<file path="src/rtl/fetch_unit_pkg.sv">
// Shared widths, queue entry layout and PC reset value for the fetch unit.
package fetch_unit_pkg;

  localparam int N_DEFAULT      = 32;
  localparam int NINSTR_DEFAULT = 7;

  localparam logic [NINSTR_DEFAULT-1:0] PC_RESET = '0;

  typedef struct packed {
    logic [N_DEFAULT-1:0]      instr;
    logic [NINSTR_DEFAULT-1:0] pc;
  } fetch_entry_t;

endpackage

</file>
<file path="src/rtl/fetch_unit_if.sv">
// Instruction-memory and decode-side signals of the fetch unit.
interface fetch_unit_if
  import fetch_unit_pkg::*;
#(
  parameter int n      = N_DEFAULT,
  parameter int nInstr = NINSTR_DEFAULT
);
  logic              imem_req;
  logic [nInstr-1:0] imem_addr;
  logic [n-1:0]      imem_rdata;
  logic              redirect;
  logic [nInstr-1:0] redirect_pc;
  logic              out_valid;
  logic              out_ready;
  logic [n-1:0]      out_instr;
  logic [nInstr-1:0] out_pc;

  modport master (
    output imem_req, imem_addr, out_valid, out_instr, out_pc,
    input  imem_rdata, redirect, redirect_pc, out_ready
  );

  modport slave (
    input  imem_req, imem_addr, out_valid, out_instr, out_pc,
    output imem_rdata, redirect, redirect_pc, out_ready
  );

endinterface

</file>
<file path="src/rtl/fetch_queue.sv">
// Small circular queue of fetched {instr, pc} entries with a synchronous flush.
module fetch_queue
  import fetch_unit_pkg::*;
#(
  parameter int  DEPTH   = 2,
  parameter type entry_t = fetch_entry_t,
  localparam int CW      = $clog2(DEPTH + 1)
) (
  input  logic          clock,
  input  logic          reset,
  input  logic          flush_i,
  input  logic          push_i,
  input  logic          pop_i,
  input  entry_t        wdata_i,
  output entry_t        head_o,
  output logic [CW-1:0] count_o
);
  localparam int PW = $clog2(DEPTH);
  localparam logic [CW-1:0] FULL = CW'(DEPTH);

  entry_t        mem_q [DEPTH];
  logic [PW-1:0] wr_ptr_q, wr_ptr_d, rd_ptr_q, rd_ptr_d;
  logic [CW-1:0] count_q, count_d;
  logic          do_push, do_pop;

  function automatic logic [PW-1:0] ptr_inc(input logic [PW-1:0] p);
    return (p == PW'(DEPTH - 1)) ? '0 : p + PW'(1);
  endfunction

  // Guards keep the queue consistent even if a caller pushes full or pops empty.
  assign do_push = push_i && ((count_q != FULL) || pop_i);
  assign do_pop  = pop_i && (count_q != '0);

  always_comb begin
    wr_ptr_d = wr_ptr_q;
    rd_ptr_d = rd_ptr_q;
    count_d  = count_q;
    if (flush_i) begin
      wr_ptr_d = '0;
      rd_ptr_d = '0;
      count_d  = '0;
    end else begin
      if (do_push) wr_ptr_d = ptr_inc(wr_ptr_q);
      if (do_pop)  rd_ptr_d = ptr_inc(rd_ptr_q);
      case ({do_push, do_pop})
        2'b10:   count_d = count_q + CW'(1);
        2'b01:   count_d = count_q - CW'(1);
        default: count_d = count_q;
      endcase
    end
  end

  always_ff @(posedge clock or posedge reset) begin
    if (reset) begin
      wr_ptr_q <= '0;
      rd_ptr_q <= '0;
      count_q  <= '0;
    end else begin
      wr_ptr_q <= wr_ptr_d;
      rd_ptr_q <= rd_ptr_d;
      count_q  <= count_d;
    end
  end

  always_ff @(posedge clock) begin
    if (do_push && !flush_i) mem_q[wr_ptr_q] <= wdata_i;
  end

  assign head_o  = mem_q[rd_ptr_q];
  assign count_o = count_q;

endmodule

</file>
<file path="src/rtl/fetch_unit.sv">
// Fetch unit: PC sequencing, instruction-memory requests and redirect handling
// in front of fetch_queue, which buffers returned instructions for decode.
module fetch_unit
  import fetch_unit_pkg::*;
#(
  parameter int n      = N_DEFAULT,
  parameter int nInstr = NINSTR_DEFAULT,
  parameter int DEPTH  = 2
) (
  input  logic         clock,
  input  logic         reset,
  fetch_unit_if.master bus
);
  typedef struct packed {
    logic [n-1:0]      instr;
    logic [nInstr-1:0] pc;
  } entry_t;

  localparam int CW = $clog2(DEPTH + 1);
  localparam logic [CW:0]        OCC_FULL = (CW + 1)'(DEPTH);
  localparam logic [nInstr-1:0]  PC_INIT  = nInstr'(PC_RESET);

  logic [nInstr-1:0] pc_q, pc_d;
  logic              fl_q, fl_d;
  logic [nInstr-1:0] fl_pc_q, fl_pc_d;
  logic [CW-1:0]     count;
  logic [CW:0]       occ;
  logic              req, deq, enq, valid;
  entry_t            head, tail;

  assign occ   = {1'b0, count} + (CW + 1)'(fl_q);
  assign valid = (count != '0) && !bus.redirect;
  assign deq   = valid && bus.out_ready;
  // A slot freed by this cycle's dequeue may be refilled by this cycle's
  // request; that is what sustains one instruction per cycle.
  assign req   = !reset && !bus.redirect &&
                 ((occ < OCC_FULL) || ((occ == OCC_FULL) && deq));
  assign enq   = fl_q && !bus.redirect;
  assign tail  = {bus.imem_rdata, fl_pc_q};

  always_comb begin
    pc_d    = pc_q;
    fl_d    = req;
    fl_pc_d = fl_pc_q;
    if (bus.redirect) begin
      pc_d = bus.redirect_pc;
    end else if (req) begin
      pc_d    = pc_q + nInstr'(1);
      fl_pc_d = pc_q;
    end
  end

  always_ff @(posedge clock or posedge reset) begin
    if (reset) begin
      pc_q <= PC_INIT;
      fl_q <= 1'b0;
    end else begin
      pc_q <= pc_d;
      fl_q <= fl_d;
    end
  end

  always_ff @(posedge clock) begin
    fl_pc_q <= fl_pc_d;
  end

  fetch_queue #(
    .DEPTH   (DEPTH),
    .entry_t (entry_t)
  ) u_queue (
    .clock   (clock),
    .reset   (reset),
    .flush_i (bus.redirect),
    .push_i  (enq),
    .pop_i   (deq),
    .wdata_i (tail),
    .head_o  (head),
    .count_o (count)
  );

  assign bus.imem_req  = req;
  assign bus.imem_addr = pc_q;
  assign bus.out_valid = valid;
  assign bus.out_instr = valid ? head.instr : '0;
  assign bus.out_pc    = valid ? head.pc : '0;

endmodule

</file>
<file path="src/flat_wrapper.sv">
// flat-port wrapper written by rule: the top's interface ports become plain ports
module fetch_unit_flat import fetch_unit_pkg::*;
#(
  parameter int n      = N_DEFAULT,
  parameter int nInstr = NINSTR_DEFAULT,
  parameter int DEPTH  = 2
)
  (clock, reset, bus_imem_req, bus_imem_addr, bus_out_valid, bus_out_instr, bus_out_pc, bus_imem_rdata, bus_redirect, bus_redirect_pc, bus_out_ready);
  fetch_unit_if #(.n(n), .nInstr(nInstr)) bus_i ();
  input  logic clock;
  input  logic reset;
  output wire logic [$bits(bus_i.imem_req)-1:0] bus_imem_req;
  output wire logic [$bits(bus_i.imem_addr)-1:0] bus_imem_addr;
  output wire logic [$bits(bus_i.out_valid)-1:0] bus_out_valid;
  output wire logic [$bits(bus_i.out_instr)-1:0] bus_out_instr;
  output wire logic [$bits(bus_i.out_pc)-1:0] bus_out_pc;
  input wire logic [$bits(bus_i.imem_rdata)-1:0] bus_imem_rdata;
  input wire logic [$bits(bus_i.redirect)-1:0] bus_redirect;
  input wire logic [$bits(bus_i.redirect_pc)-1:0] bus_redirect_pc;
  input wire logic [$bits(bus_i.out_ready)-1:0] bus_out_ready;
  assign bus_imem_req = bus_i.imem_req;
  assign bus_imem_addr = bus_i.imem_addr;
  assign bus_out_valid = bus_i.out_valid;
  assign bus_out_instr = bus_i.out_instr;
  assign bus_out_pc = bus_i.out_pc;
  assign bus_i.imem_rdata = bus_imem_rdata;
  assign bus_i.redirect = bus_redirect;
  assign bus_i.redirect_pc = bus_redirect_pc;
  assign bus_i.out_ready = bus_out_ready;
  fetch_unit #(.n(n), .nInstr(nInstr), .DEPTH(DEPTH)) u_core (.clock(clock), .reset(reset), .bus(bus_i));
endmodule
</file>
<file path="config.mk">
export PLATFORM = ihp-sg13g2
export DESIGN_NAME = fetch_unit_flat
export DESIGN_NICKNAME = d
export VERILOG_FILES = /design/src/rtl/fetch_unit_pkg.sv /design/src/rtl/fetch_unit_if.sv /design/src/rtl/fetch_queue.sv /design/src/rtl/fetch_unit.sv /design/src/flat_wrapper.sv
export SDC_FILE = /design/constraint.sdc
export NUM_CORES = 1
export LEC_CHECK = 0
export BUFFER_PORTS_ARGS = -buffer_cell sg13g2_buf_4
export CAP_MARGIN = 20
export CORE_MARGIN = 17
export CORE_UTILIZATION = 45
export DETAILED_ROUTE_END_ITERATION = 7
export GPL_ROUTABILITY_DRIVEN = 0
export PLACE_DENSITY_LB_ADDON = 0.12
export SLEW_MARGIN = 5
export SYNTH_ARGS = -nofsm -noshare
export SYNTH_HDL_FRONTEND = slang
export SYNTH_SLANG_ARGS = --single-unit
</file>
<file path="constraint.sdc">
create_clock -name clock -period 1.1 [get_ports clock]
set_input_delay 0.11 -clock clock [delete_from_list [all_inputs] [get_ports clock]]
set_output_delay 0.11 -clock clock [all_outputs]
set_load 0.02 [all_outputs]
</file>
==> results of run 1 <==
[cells by family (layout without fill, tap and decap cells)]
family	after synthesis	count (layout)	synth area share, %
xor+xnor	9	9	1.60
buf+inv	29	244	3.36
flops	97	97	58.3
simple gates	108	108	11.3
compound gates	56	56	6.23
other cells	1	85	0.0890
mux	86	86	19.1
[path summary, 6_finish.rpt]
path / cells after the start / endpoint / from
max reg2reg: 11 / u_core.fl_pc_q[5]$_DFFE_PP_ / u_core.u_queue.count_o[0]$_DFFE_PP0P_
min: 4 / u_core.u_queue.rd_ptr_q$_DFFE_PP0P_ / bus_out_ready
max: 9 / bus_imem_req / u_core.u_queue.count_o[0]$_DFFE_PP0P_
max in group asynchronous: 3 / u_core.bus.imem_addr[4]$_DFFE_PP0P_ / reset
min in group asynchronous: 2 / u_core.fl_q$_DFF_PP0_ / reset
min reg2reg: 1 / u_core.u_queue.mem_q[0][6]$_DFFE_PP_ / u_core.u_queue.mem_q[0][6]$_DFFE_PP_
[Yosys cell counts]
library cell,instances
sg13g2_dfrbpq_1,97
sg13g2_mux2_1,86
sg13g2_a21oi_1,43
sg13g2_nor2_1,43
sg13g2_nor2b_1,42
sg13g2_buf_1,16
sg13g2_o21ai_1,13
sg13g2_nand2_1,8
sg13g2_xor2_1,7
sg13g2_buf_2,4
sg13g2_inv_1,4
sg13g2_buf_8,3
sg13g2_and2_1,2
sg13g2_buf_4,2
sg13g2_nand2b_1,2
sg13g2_nand3_1,2
sg13g2_nand3b_1,2
sg13g2_nand4_1,2
sg13g2_nor3_2,2
sg13g2_xnor2_1,2
sg13g2_nand2b_2,1
sg13g2_nor2_2,1
sg13g2_nor3_1,1
sg13g2_tiehi,1
[report_power, final]
group / switching [mW] / internal, mW
Sequential: 0.313 / 5.96
Clock: 0.903 / 1.14
Combinational: 0.568 / 1.02
[per-layer routing]
layer / share of wire, % / track usage [%] / up-vias
Metal5: 0 / 0 / -
Metal4: 0.70 / 0 / 0
Metal3: 40 / 10.8 / 25
Metal2: 60 / 19.6 / 1453
Metal1: - / - / 1900
[critical path, stage by stage, from the launching register on]
cell             delay, ns
sg13g2_dfrbpq_2       0.19
sg13g2_buf_8          0.07
sg13g2_buf_1          0.08
sg13g2_buf_8          0.08
sg13g2_a21oi_2        0.06
sg13g2_o21ai_1        0.07
sg13g2_buf_2          0.10
sg13g2_nor2_2         0.06
sg13g2_buf_2          0.09
sg13g2_buf_8          0.07
[stage by stage]
stage          power [mW]  utilization [%]  std cells  worst slack (ns)  hold WS (ns)
3_3_place_gp         7.60             58.4        585           -0.0101         0.278
2_1_floorplan        7.17                -        470         0.0000308         0.206
4_1_cts              9.90             68.0        677            -0.176        0.0264
3_5_place_dp         7.65             58.4        585           -0.0321         0.280
6_report             9.90             70.4        685            -0.212        0.0474
5_1_grt              10.3             70.4        685            -0.280        0.0469
[state kept, by name (all words and copies together), names as in the netlist]
name,cells
u_core.bus.imem_addr,7
u_core.fl_pc_q,7
u_core.fl_q,1
u_core.u_queue.count_o,2
u_core.u_queue.mem_q,78
u_core.u_queue.rd_ptr_q,1
u_core.u_queue.wr_ptr_q,1
[timing repair]
action / CTS / global route
endpoints found under the hold margin: 73 / 0
setup buffers: 22 / 10
hold buffers: 40 / 0
pin swaps: 18 / 10
gates resized for setup: 76 / 30
setup endpoints to repair: 67 / 128
[layout make-up]
| type | instances | area (um^2) | area share, % |
|---|---|---|---|
| Timing Repair Buffer | 208 | 3370 | 27.0 |
| Tie cell | 85 | 617 | 4.95 |
| Clock inverter | 15 | 81.6 | 0.655 |
| Clock buffer | 17 | 392 | 3.14 |
| Multi-Input combinational cell | 259 | 3230 | 25.9 |
| Sequential cell | 97 | 4760 | 38.2 |
| Inverter | 4 | 21.8 | 0.175 |
==> flow_results.org, run 1 <==
** Synth
- The synthesized netlist contains 24 unique library cells.
- Leading cell types by total area after synthesis :: sg13g2_dfrbpq_1, sg13g2_mux2_1, sg13g2_a21oi_1
- Ys Warns :: 1
- Post-synthesis sequential area ratio :: 58.3%
- Syn avg cell area :: 21.1 um^2
- Flop and latch count out of synthesis :: 97
- The cell count after synthesis came out at 386.
- Post-synthesis cell area :: 8150 um^2
- Area share of the largest cell type after synthesis :: 58.3%
- The synthesized design spends more area on one cell type than any other, namely sg13g2_dfrbpq_1.

** Worst setup path
- The worst setup path is of the flop to primary output kind.
- Critical path required time :: 0.99 ns
- STA puts the critical path data arrival time at 1.20 ns.
- The worst setup path is captured at a primary output.
- Across all register-to-register paths, the minimum setup slack is -0.10 ns.
- Of all nets on the critical path, the largest fanout is 2.
- Worst Setup Start Kind :: flop

** CTS
- Clock sink count :: 97
- Root buf cell :: sg13g2_buf_4
- Largest buffer count on any clock path :: 2
- After clock tree synthesis, the clock-pin slew on the worst setup and hold paths is 0.04 ns.
- Clock H-tree levels :: 4
- TritonCTS created 17 clock buffers.
- Clock latency on the worst-skew pair, taken at its later pin, is 0.33 ns.
- CTS tree :: built

** Outcome
- Violations in the final reports :: fanout limit, setup timing
- Outcome :: finished, violations left

** Routing
- Remaining number of nets flagged by the antenna check after routing :: 0
- Post-detailed-route DRC marker count :: 0
- In the final routing, the length of wire on Metal2 measures 9050 um.
- Number of detailed-route iterations in the first pass :: 4
- For this block, the routed nets add up to 15200 um of wire.
- Dividing the detail-routed wire length by the instance count gives 22.2 um.
- After detailed routing, the Metal4 layer carries 106 um of wire.
- For this block, the initial DRC count from the detailed router was 111.
- The routed layout has 3378 vias.
- Number of vias per cell :: 4.93
- Routed length on Metal3 :: 6050 um

** Floorplan
- Count of inserted tapcells :: 0
- The initialized floorplan defines 35 standard-cell rows.
- I/O pin cnt :: 91
- Initial core utilization :: 46.0%
- The floorplan step set the die height to 169 um.
- Std-Cell Core Area :: 17700 um^2
- Die outline area :: 28400 um^2
- Die span in x :: 169 um

** GRT
- Sum of overflow across all layers after global routing :: 0
- Entering global routing, the biggest net connects 17 pins.
- Initial antenna violation count :: 0
- First-pass GRT wire length :: 24100 um
- The number of global-route vias before repair is 3730.
- All-layer global routing usage :: 7.35%

** Worst hold path
- Class of the tightest hold or removal check :: input pin to flop

** Timing
- For the pin with the worst max-slew slack, the measured transition is 0.218 ns.
- RSZ-0062 raised after global routing :: true
- Setup violations remaining at the end of the flow were counted as 128.
- Fmax :: 0.762 GHz
- Dividing the final minimum period by the clock period gives 119%.
- The max-fanout violation count was 1.
- Worst clock skew :: 0.00268 ns
- Counting I/O delays and the setup requirement, the final critical path takes 1.31 ns.
- Minimum setup slack in the final design :: -0.212 ns
- Max transition margin :: 91.3%
- Max-slew violation total from the final report :: 0
- Adding up every negative setup slack in the final design gives -12.30 ns.
- Final Hold Viols :: 0

** Layout
- Number of diodes :: 0
- Cells with a size suffix above 1 make up 28.3% of the layout.
- Most used cells in the layout excluding fill and tap cells :: sg13g2_dfrbpq_1, sg13g2_buf_4, sg13g2_mux2_1
- Once layout is done, the placed cells without fillers occupy 12500 um^2.
- The final layout contains 715 nets.
- Leaving out fill and tap cells, the most frequent cell in the layout is sg13g2_dfrbpq_1.
- Counting the fill cells in the layout gives 758.
- The area growth from synthesis to layout is 53.0%.

** Placed design
- Input and output buffers added on the ports amount to 90.
- Cell area reported after detailed placement :: 10300 um^2
- Detailed-placement wirelength estimate :: 10700 um

** Power
- Total power density per cell area :: 794 nW/um^2
- IR analysis of the VDD net gives a maximum drop of 0.00488 V.
- The analysis attributes to cell leakage a power of 456 nW.

** Flow run
- Max-cap violations in this run came to 0.
No activity file was read; power rests on OpenSTA's default activity.
==> inputs of run 2 (changes only) <==
PLACE_DENSITY = 0.81   (was unset)
PLACE_DENSITY_LB_ADDON = unset   (was 0.12)
==> run 2 against run 1 <==
Against the previous run: the flow still finishes with violations (fanout limit, setup timing); fmax is 1.3% higher; sequential cell count stayed put; power grew 1.0%; die area stayed put; register-to-register slack lost 0.03 ns; routed wire length grew 9.4%; utilization rose by 1.8 points; design area rose by 2.6%; sequential power about the same; final cell count grew 0.88%; critical path type unchanged; critical endpoint is now bus_out_instr[25].
==> flow_results.org, run 2 (same netlist as run 1, synthesis figures left out) <==
** Floorplan
- Floorplan die height :: 169 um
- The core region is 17700 um^2.
- Once the floorplan was initialized, standard cells occupied 46.0% of the core.
- For this floorplan the total number of well-tap instances is 0.
- For this design the top-level I/O count stands at 91.
- Measured along the x axis, the die boundary spans 169 um.
- Die outline area :: 28400 um^2
- Number of rows in the core area :: 35

** CTS
- CTS built an H-tree with a depth of 4.
- In this run the clock root is driven by a sg13g2_buf_4.
- At the later pin of the worst-skew pair, clock insertion delay measures 0.34 ns.
- TritonCTS built the clock tree.
- Counting the buffers created by CTS gives 17.
- Counting along the longest clock path gives a buffer depth of 2.
- The clock net in this run drives a total of 97 sinks.
- After clock tree synthesis, the clock-pin slew on the worst setup and hold paths is 0.04 ns.

** Timing
- Setup repair after global routing could not meet its margin everywhere.
- Sum Neg Setup Slack :: -6.47 ns
- Number of max-fanout violations in the final report :: 1
- The number of hold-slack violations in the final timing report was 0.
- Post-route fraction of the period consumed by the critical path :: 118%
- Clock period minus final worst setup slack :: 1.29 ns
- Fmax :: 0.772 GHz
- On the final layout, the worst hold slack is 0.0483 ns.
- Final setup violating endpoints :: 61
- For the pin with the worst max-slew slack, the measured transition is 0.208 ns.
- Max transition margin :: 91.7%
- Minimum setup slack in the final design :: -0.195 ns
- Worst clock skew :: 0.00587 ns
- The count of pins over their slew limit came to 0.

** Routing
- Routed wire length :: 16600 um
- Number of detailed-route iterations in the first pass :: 4
- The routed layout has 3537 vias.
- The first routing iteration left 167 violations.
- Wirelength per Cell :: 24.1 um
- Remaining number of nets flagged by the antenna check after routing :: 0
- Using the TritonRoute via totals, the vias-per-cell ratio works out to 5.12.
- In the routed design, unresolved DRC markers number 0.

** Worst setup path
- STA classifies the critical path startpoint as a flop.
- Setup slack on the worst reg-to-reg path comes out at -0.13 ns.
- The worst register-to-register path ends at u_core.bus.imem_addr[1]$_DFFE_PP0P_.
- Worst r2r src :: u_core.u_queue.count_o[1]$_DFFE_PP0P_
- The most critical setup path has its startpoint at u_core.u_queue.count_o[0]$_DFFE_PP0P_.
- R2R depth :: 11
- The worst setup path is captured at a primary output.
- The worst setup path is of the flop to primary output kind.
- Critical path required time :: 0.99 ns
- In this run the worst setup path terminates at bus_out_instr[25].
- In this run the worst path has a maximum fanout of 8.
- Worst endpoint data arrival time :: 1.18 ns

** Power
- Power spread over the standard cell area amounts to 782 nW/um^2.
- Summed over all cells, the static leakage comes to 453 nW.
- The worst-case IR drop observed on VDD is 0.00652 V.
- Total power :: 10.0 mW

** Layout
- The final layout contains 721 nets.
- The number of antenna diodes in the final layout is 0.
- The register with the most flip-flops in the final layout is u_core.u_queue.mem_q.
- Flip-flop count of the largest register, all copies and words added :: 78
- The library cell used most frequently in the layout, excluding fill and tap cells, is sg13g2_dfrbpq_1.
- The library cells used most frequently in the layout, excluding fill and tap cells, are sg13g2_dfrbpq_1, sg13g2_mux2_1, sg13g2_tiehi.
- P&R area growth vs syn :: 56.9%
- Post-route cell area :: 12800 um^2
- The post-route netlist has 29.2% of its cells at a drive strength greater than 1.

** GRT
- The number of global-route vias before repair is 3922.
- The first global-routing pass estimated 25900 um of wire.
- Sum of overflow across all layers after global routing :: 0
- Global routing used 8.01% of the available tracks across all layers.
- Entering global routing, the biggest net connects 17 pins.
- The number of antenna violations at the first check in global routing is 0.

** Outcome
- The final reports fail on fanout limit, setup timing.
- The flow ran to the end, but the final reports show violations.

** Placed design
- The count of buffers added on input and output ports is 90.
- Cell area reported after detailed placement :: 10300 um^2
- Detailed-placement wirelength estimate :: 11000 um

** Flow run
- The tool flagged a number of max-cap violations equal to 0.

** Worst hold path
- The path class of the tightest hold or removal check is input pin to flop.
## run 2: area by class of cell
class	instances	area (um^2)
multi-input cells	259	3280
fillers	701	4920
tie cells	85	617
inverters	4	34.5
repair buffers	214	3630
clock buffers	17	392
clock inverters	15	81.6
flip-flops and latches	97	4760
## run 2: critical path, stage by stage, from the launching register on
cell and delay [ns]:
sg13g2_dfrbpq_2 0.19, sg13g2_buf_8 0.08, sg13g2_o21ai_1 0.13, sg13g2_buf_2 0.13, sg13g2_buf_16 0.09, sg13g2_buf_16 0.08, sg13g2_nor2_2 0.05, sg13g2_buf_8 0.09
## run 2: what timing repair did
item                       4_1_cts  5_1_grt
hold endpoints to repair        74        0
resized for setup               97       38
setup endpoints to repair       48      129
hold buffers                    40        0
pin swaps                       15       22
setup buffers                   29       17
## run 2: where the power goes
part | switching (mW) | total (mW) | internal (mW)
logic | 0.620 | 1.68 | 1.06
registers | 0.336 | 6.30 | 5.96
clock network | 0.891 | 2.03 | 1.14
total | 1.85 | 10.0 | 8.16
## run 2: routing by layer
layer / track usage [%] / wire length (um) / up-vias
Metal4: 0.0801 / 310 / 0
Metal5: 0 / 0 / -
Metal2: 21.7 / 9750 / 1572
Metal1: - / - / 1901
Metal3: 11.5 / 6580 / 64
## run 2: worst min path at each step
stage                     depth (start not counted)  slack (ns)                from                                  end
final                                             4        0.05       bus_out_ready  u_core.u_queue.rd_ptr_q$_DFFE_PP0P_
after global routing                              4        0.04       bus_out_ready  u_core.u_queue.rd_ptr_q$_DFFE_PP0P_
after floorplan                                   2        0.21  bus_redirect_pc[5]  u_core.bus.imem_addr[5]$_DFFE_PP0P_
after detailed placement                          3        0.28  bus_redirect_pc[1]  u_core.bus.imem_addr[1]$_DFFE_PP0P_
after CTS                                         4        0.02       bus_out_ready  u_core.u_queue.rd_ptr_q$_DFFE_PP0P_
after global placement                            3        0.28  bus_redirect_pc[1]  u_core.bus.imem_addr[1]$_DFFE_PP0P_
## run 2: through the flow
step,setup slack (ns),util [%],std cells
detailed placement,-0.0246,58.3,580
floorplan,0.0000308,-,470
finish,-0.195,72.2,691
CTS,-0.180,69.3,681
global route,-0.290,72.2,691
global placement,0.0166,58.3,580
==> inputs of run 3 (changes only) <==
TNS_END_PERCENT = 20   (was unset)
==> run 3 against run 2 <==
Against the previous run: the run still ends with fanout limit, setup timing unresolved; combinational power shrank 4%; highest routed layer is now Metal5; design area down 3.4%; power fell by 0.69%; sequential share of layout area up 1.3 points; critical endpoint unchanged; worst setup slack worse by 0.013 ns; via count decreased by 1.3%; worst hold slack got worse by 0.0020 ns; final cell count decreased by 1.7%; routed wire length fell by 2.7%; first-iteration DRC count down 3.6%; utilization fell by 2.5 points.
==> flow_results.org, run 3 (same netlist as run 1, synthesis figures left out) <==
** GRT
- Global routing consumed, over all layers together, 7.70% of the routing resources.
- The number of global-route vias before repair is 3828.
- Sum of overflow across all layers after global routing :: 0
- The first global-routing pass estimated 24900 um of wire.
- Entering global routing, the biggest net connects 17 pins.
- The number of antenna violations at the first check in global routing is 0.

** Routing
- Number of detailed-route iterations in the first pass :: 4
- Uppermost signal routing layer after detailed routing :: Metal5
- Detailed routing inserted a total of 3490 vias.
- Wire segments on Metal4 add up to 235 um in the final route.
- Routed wire length :: 16200 um
- The detailed router put a total of 9590 um of wire on Metal2.
- Detailed routing placed a total of 6360 um of wire on Metal3.
- First DRT Iteration DRCs :: 161
- Remaining number of nets flagged by the antenna check after routing :: 0
- Dividing the detail-routed wire length by the instance count gives 23.8 um.
- Post-detailed-route DRC marker count :: 0
- Number of vias per cell :: 5.14

** Outcome
- The final reports fail on fanout limit, setup timing.
- Outcome :: finished, violations left

** Timing
- In this run the tightest slew margin relative to its limit is 89.4%.
- Fmax :: 0.765 GHz
- The number of hold-slack violations in the final timing report is 0.
- Once routing completed, OpenROAD measured the worst setup slack at -0.208 ns.
- For the final database, setup skew stands at 0.00351 ns.
- At the pin with the least slew margin, the transition time is 0.267 ns.
- RSZ-0062 raised after global routing :: true
- Counting I/O delays and the setup requirement, the final critical path takes 1.31 ns.
- The count of pins over their slew limit came to 0.
- Post-route fraction of the period consumed by the critical path :: 119%
- Setup violations remaining at the end of the flow were counted as 85.
- Number of max-fanout violations in the final report :: 1

** Floorplan
- Std-Cell Core Area :: 17700 um^2
- Across the placement rows, the number of tap cells is 0.
- In this run the core area contains 35 standard-cell rows.
- Floorplan die height :: 169 um
- From left edge to right edge, the die measures 169 um.
- Initial core utilization :: 46.0%
- Pin placement for this block handled 91 I/O pins.
- Die outline area :: 28400 um^2

** Flow run
- # Max-Cap Violations :: 0

** Worst setup path
- Highest fanout seen on the critical path :: 8
- Data on the critical path arrives at its endpoint at 1.20 ns.
- In this run the critical register-to-register path is launched from u_core.fl_q$_DFF_PP0_.
- STA classifies the critical path startpoint as a flop.
- R2R depth :: 11
- For the worst setup path, the data required time is 0.99 ns.
- The worst register-to-register path ends at u_core.bus.imem_addr[0]$_DFFE_PP0P_.
- For flop-to-flop paths, the worst setup slack is -0.17 ns.
- Kind of capture point of the worst setup path :: primary output
- Worst Path Class, Setup :: flop to primary output

** Layout
- Number of diodes :: 0
- The top cell types in the final layout, fill and taps aside, are sg13g2_dfrbpq_1, sg13g2_mux2_1, sg13g2_tiehi.
- Once layout is done, the placed cells without fillers occupy 12400 um^2.
- Final cell count without fillers :: 679
- The register with the most flip-flops in the final layout is u_core.u_queue.mem_q.
- Relative to the synthesized area, the layout overhead comes to 51.5%.
- Number of nets in the layout :: 709
- Most common library cell in the layout ignoring fill and taps :: sg13g2_dfrbpq_1
- Flip-flop count of the largest register, all copies and words added :: 78
- In the final layout, the share of cells above drive strength 1 is 28.0%.
- Finished Core Util :: 69.7%

** Placed design
- After detailed placement, the design holds a cell count of 580.
- Port buffering added 90 buffers.
- Detailed-placement wirelength estimate :: 11000 um
- Once placement finished, the instance area stood at 10300 um^2.

** CTS
- The H-tree was split into 4 levels.
- Clock-pin slew was measured on the worst setup and hold paths at 0.04 ns.
- The root buffer cell chosen for the clock tree is sg13g2_buf_4.
- The clock reaches the later pin of the worst-skew pair after 0.34 ns.
- Counting every sink on the clock net gives 97.
- Total clock buffers created by CTS :: 17
- Largest buffer count on any clock path :: 2
- TritonCTS built the clock tree.

** Power
- The design draws 9.94 mW.
- Worst supply voltage drop on vdd :: 0.00811 V
- Dividing total power by cell area gives a power density of 804 nW/um^2.
- Leakage power figure :: 463 nW

** Worst hold path
- The worst hold path begins at bus_out_ready.
- Counting instances, the worst hold path has a depth of 4.
- The min-delay analysis places its worst path in the category input pin to flop.
- The path with the worst hold slack has its endpoint at u_core.u_queue.rd_ptr_q$_DFFE_PP0P_.
[run 3: cell types whose count changed in the layout (fill, tap and decap cells not counted)]
| cell | delta |
|---|---|
| sg13g2_nor2_1 | +6 |
| sg13g2_nand2b_2 | -1 |
| sg13g2_nor2_2 | -6 |
| sg13g2_buf_4 | +9 |
| sg13g2_buf_8 | -7 |
| sg13g2_buf_1 | -8 |
| sg13g2_buf_16 | -7 |
| sg13g2_buf_2 | +1 |
| sg13g2_nand2b_1 | +1 |
| sg13g2_inv_8 | -1 |
| sg13g2_inv_1 | +1 |
[run 3: worst max path at each step]
stage                                                     start                                    end  cells past startpoint
after floorplan                           u_core.fl_q$_DFF_PP0_            u_core.fl_pc_q[2]$_DFFE_PP_                      5
after global placement                            bus_out_ready   u_core.u_queue.mem_q[0][2]$_DFFE_PP_                      7
after detailed placement                          bus_out_ready  u_core.u_queue.mem_q[0][32]$_DFFE_PP_                      7
after CTS                 u_core.u_queue.count_o[1]$_DFFE_PP0P_                      bus_out_instr[13]                      7
after global routing      u_core.u_queue.count_o[0]$_DFFE_PP0P_                      bus_out_instr[25]                      7
final                     u_core.u_queue.count_o[0]$_DFFE_PP0P_                      bus_out_instr[25]                      7
[run 3: layer usage]
layer   vias to the layer above  GRT usage, %
Metal1                     1877             -
Metal2                     1552          20.4
Metal3                       57          11.4
Metal4                        4        0.0481
Metal5                        -             0
[run 3: stage by stage]
stage	hold WS [ns]	setup TNS, ns	setup slack, ns
global placement	0.278	0	0.0166
global route	0.0399	-15.66	-0.286
finish	0.0464	-8.32	-0.208
CTS	0.0195	-6.69	-0.187
floorplan	0.206	0	0.0000308
detailed placement	0.278	-0.221	-0.0246
[run 3: critical path, cell delays in order (launching register included)]
cell and delay (ns):
sg13g2_dfrbpq_2 0.19, sg13g2_buf_8 0.08, sg13g2_o21ai_1 0.14, sg13g2_buf_2 0.14, sg13g2_buf_16 0.09, sg13g2_buf_16 0.08, sg13g2_nor2_2 0.04, sg13g2_buf_8 0.09
[run 3: what timing repair did]
action,4_1_cts,5_1_grt
setup buffers,13,14
endpoints found under the setup margin,48,107
gates resized for setup,67,39
gates cloned,0,0
hold buffers,40,0
hold endpoints to repair,74,0
pin swaps,9,15
[run 3: power breakdown]
group          switching [mW]  internal, mW
clock network           0.891          1.14
registers               0.328          5.96
logic                   0.599          1.02
[run 3: cell type report]
class | instances | area, um^2
multi-input combinational | 259 | 3250
sequential | 97 | 4760
clock buffer | 17 | 392
tie | 85 | 617
fill | 743 | 5370
clock inverter | 15 | 81.6
timing repair buffer | 202 | 3230
inverter | 4 | 21.8
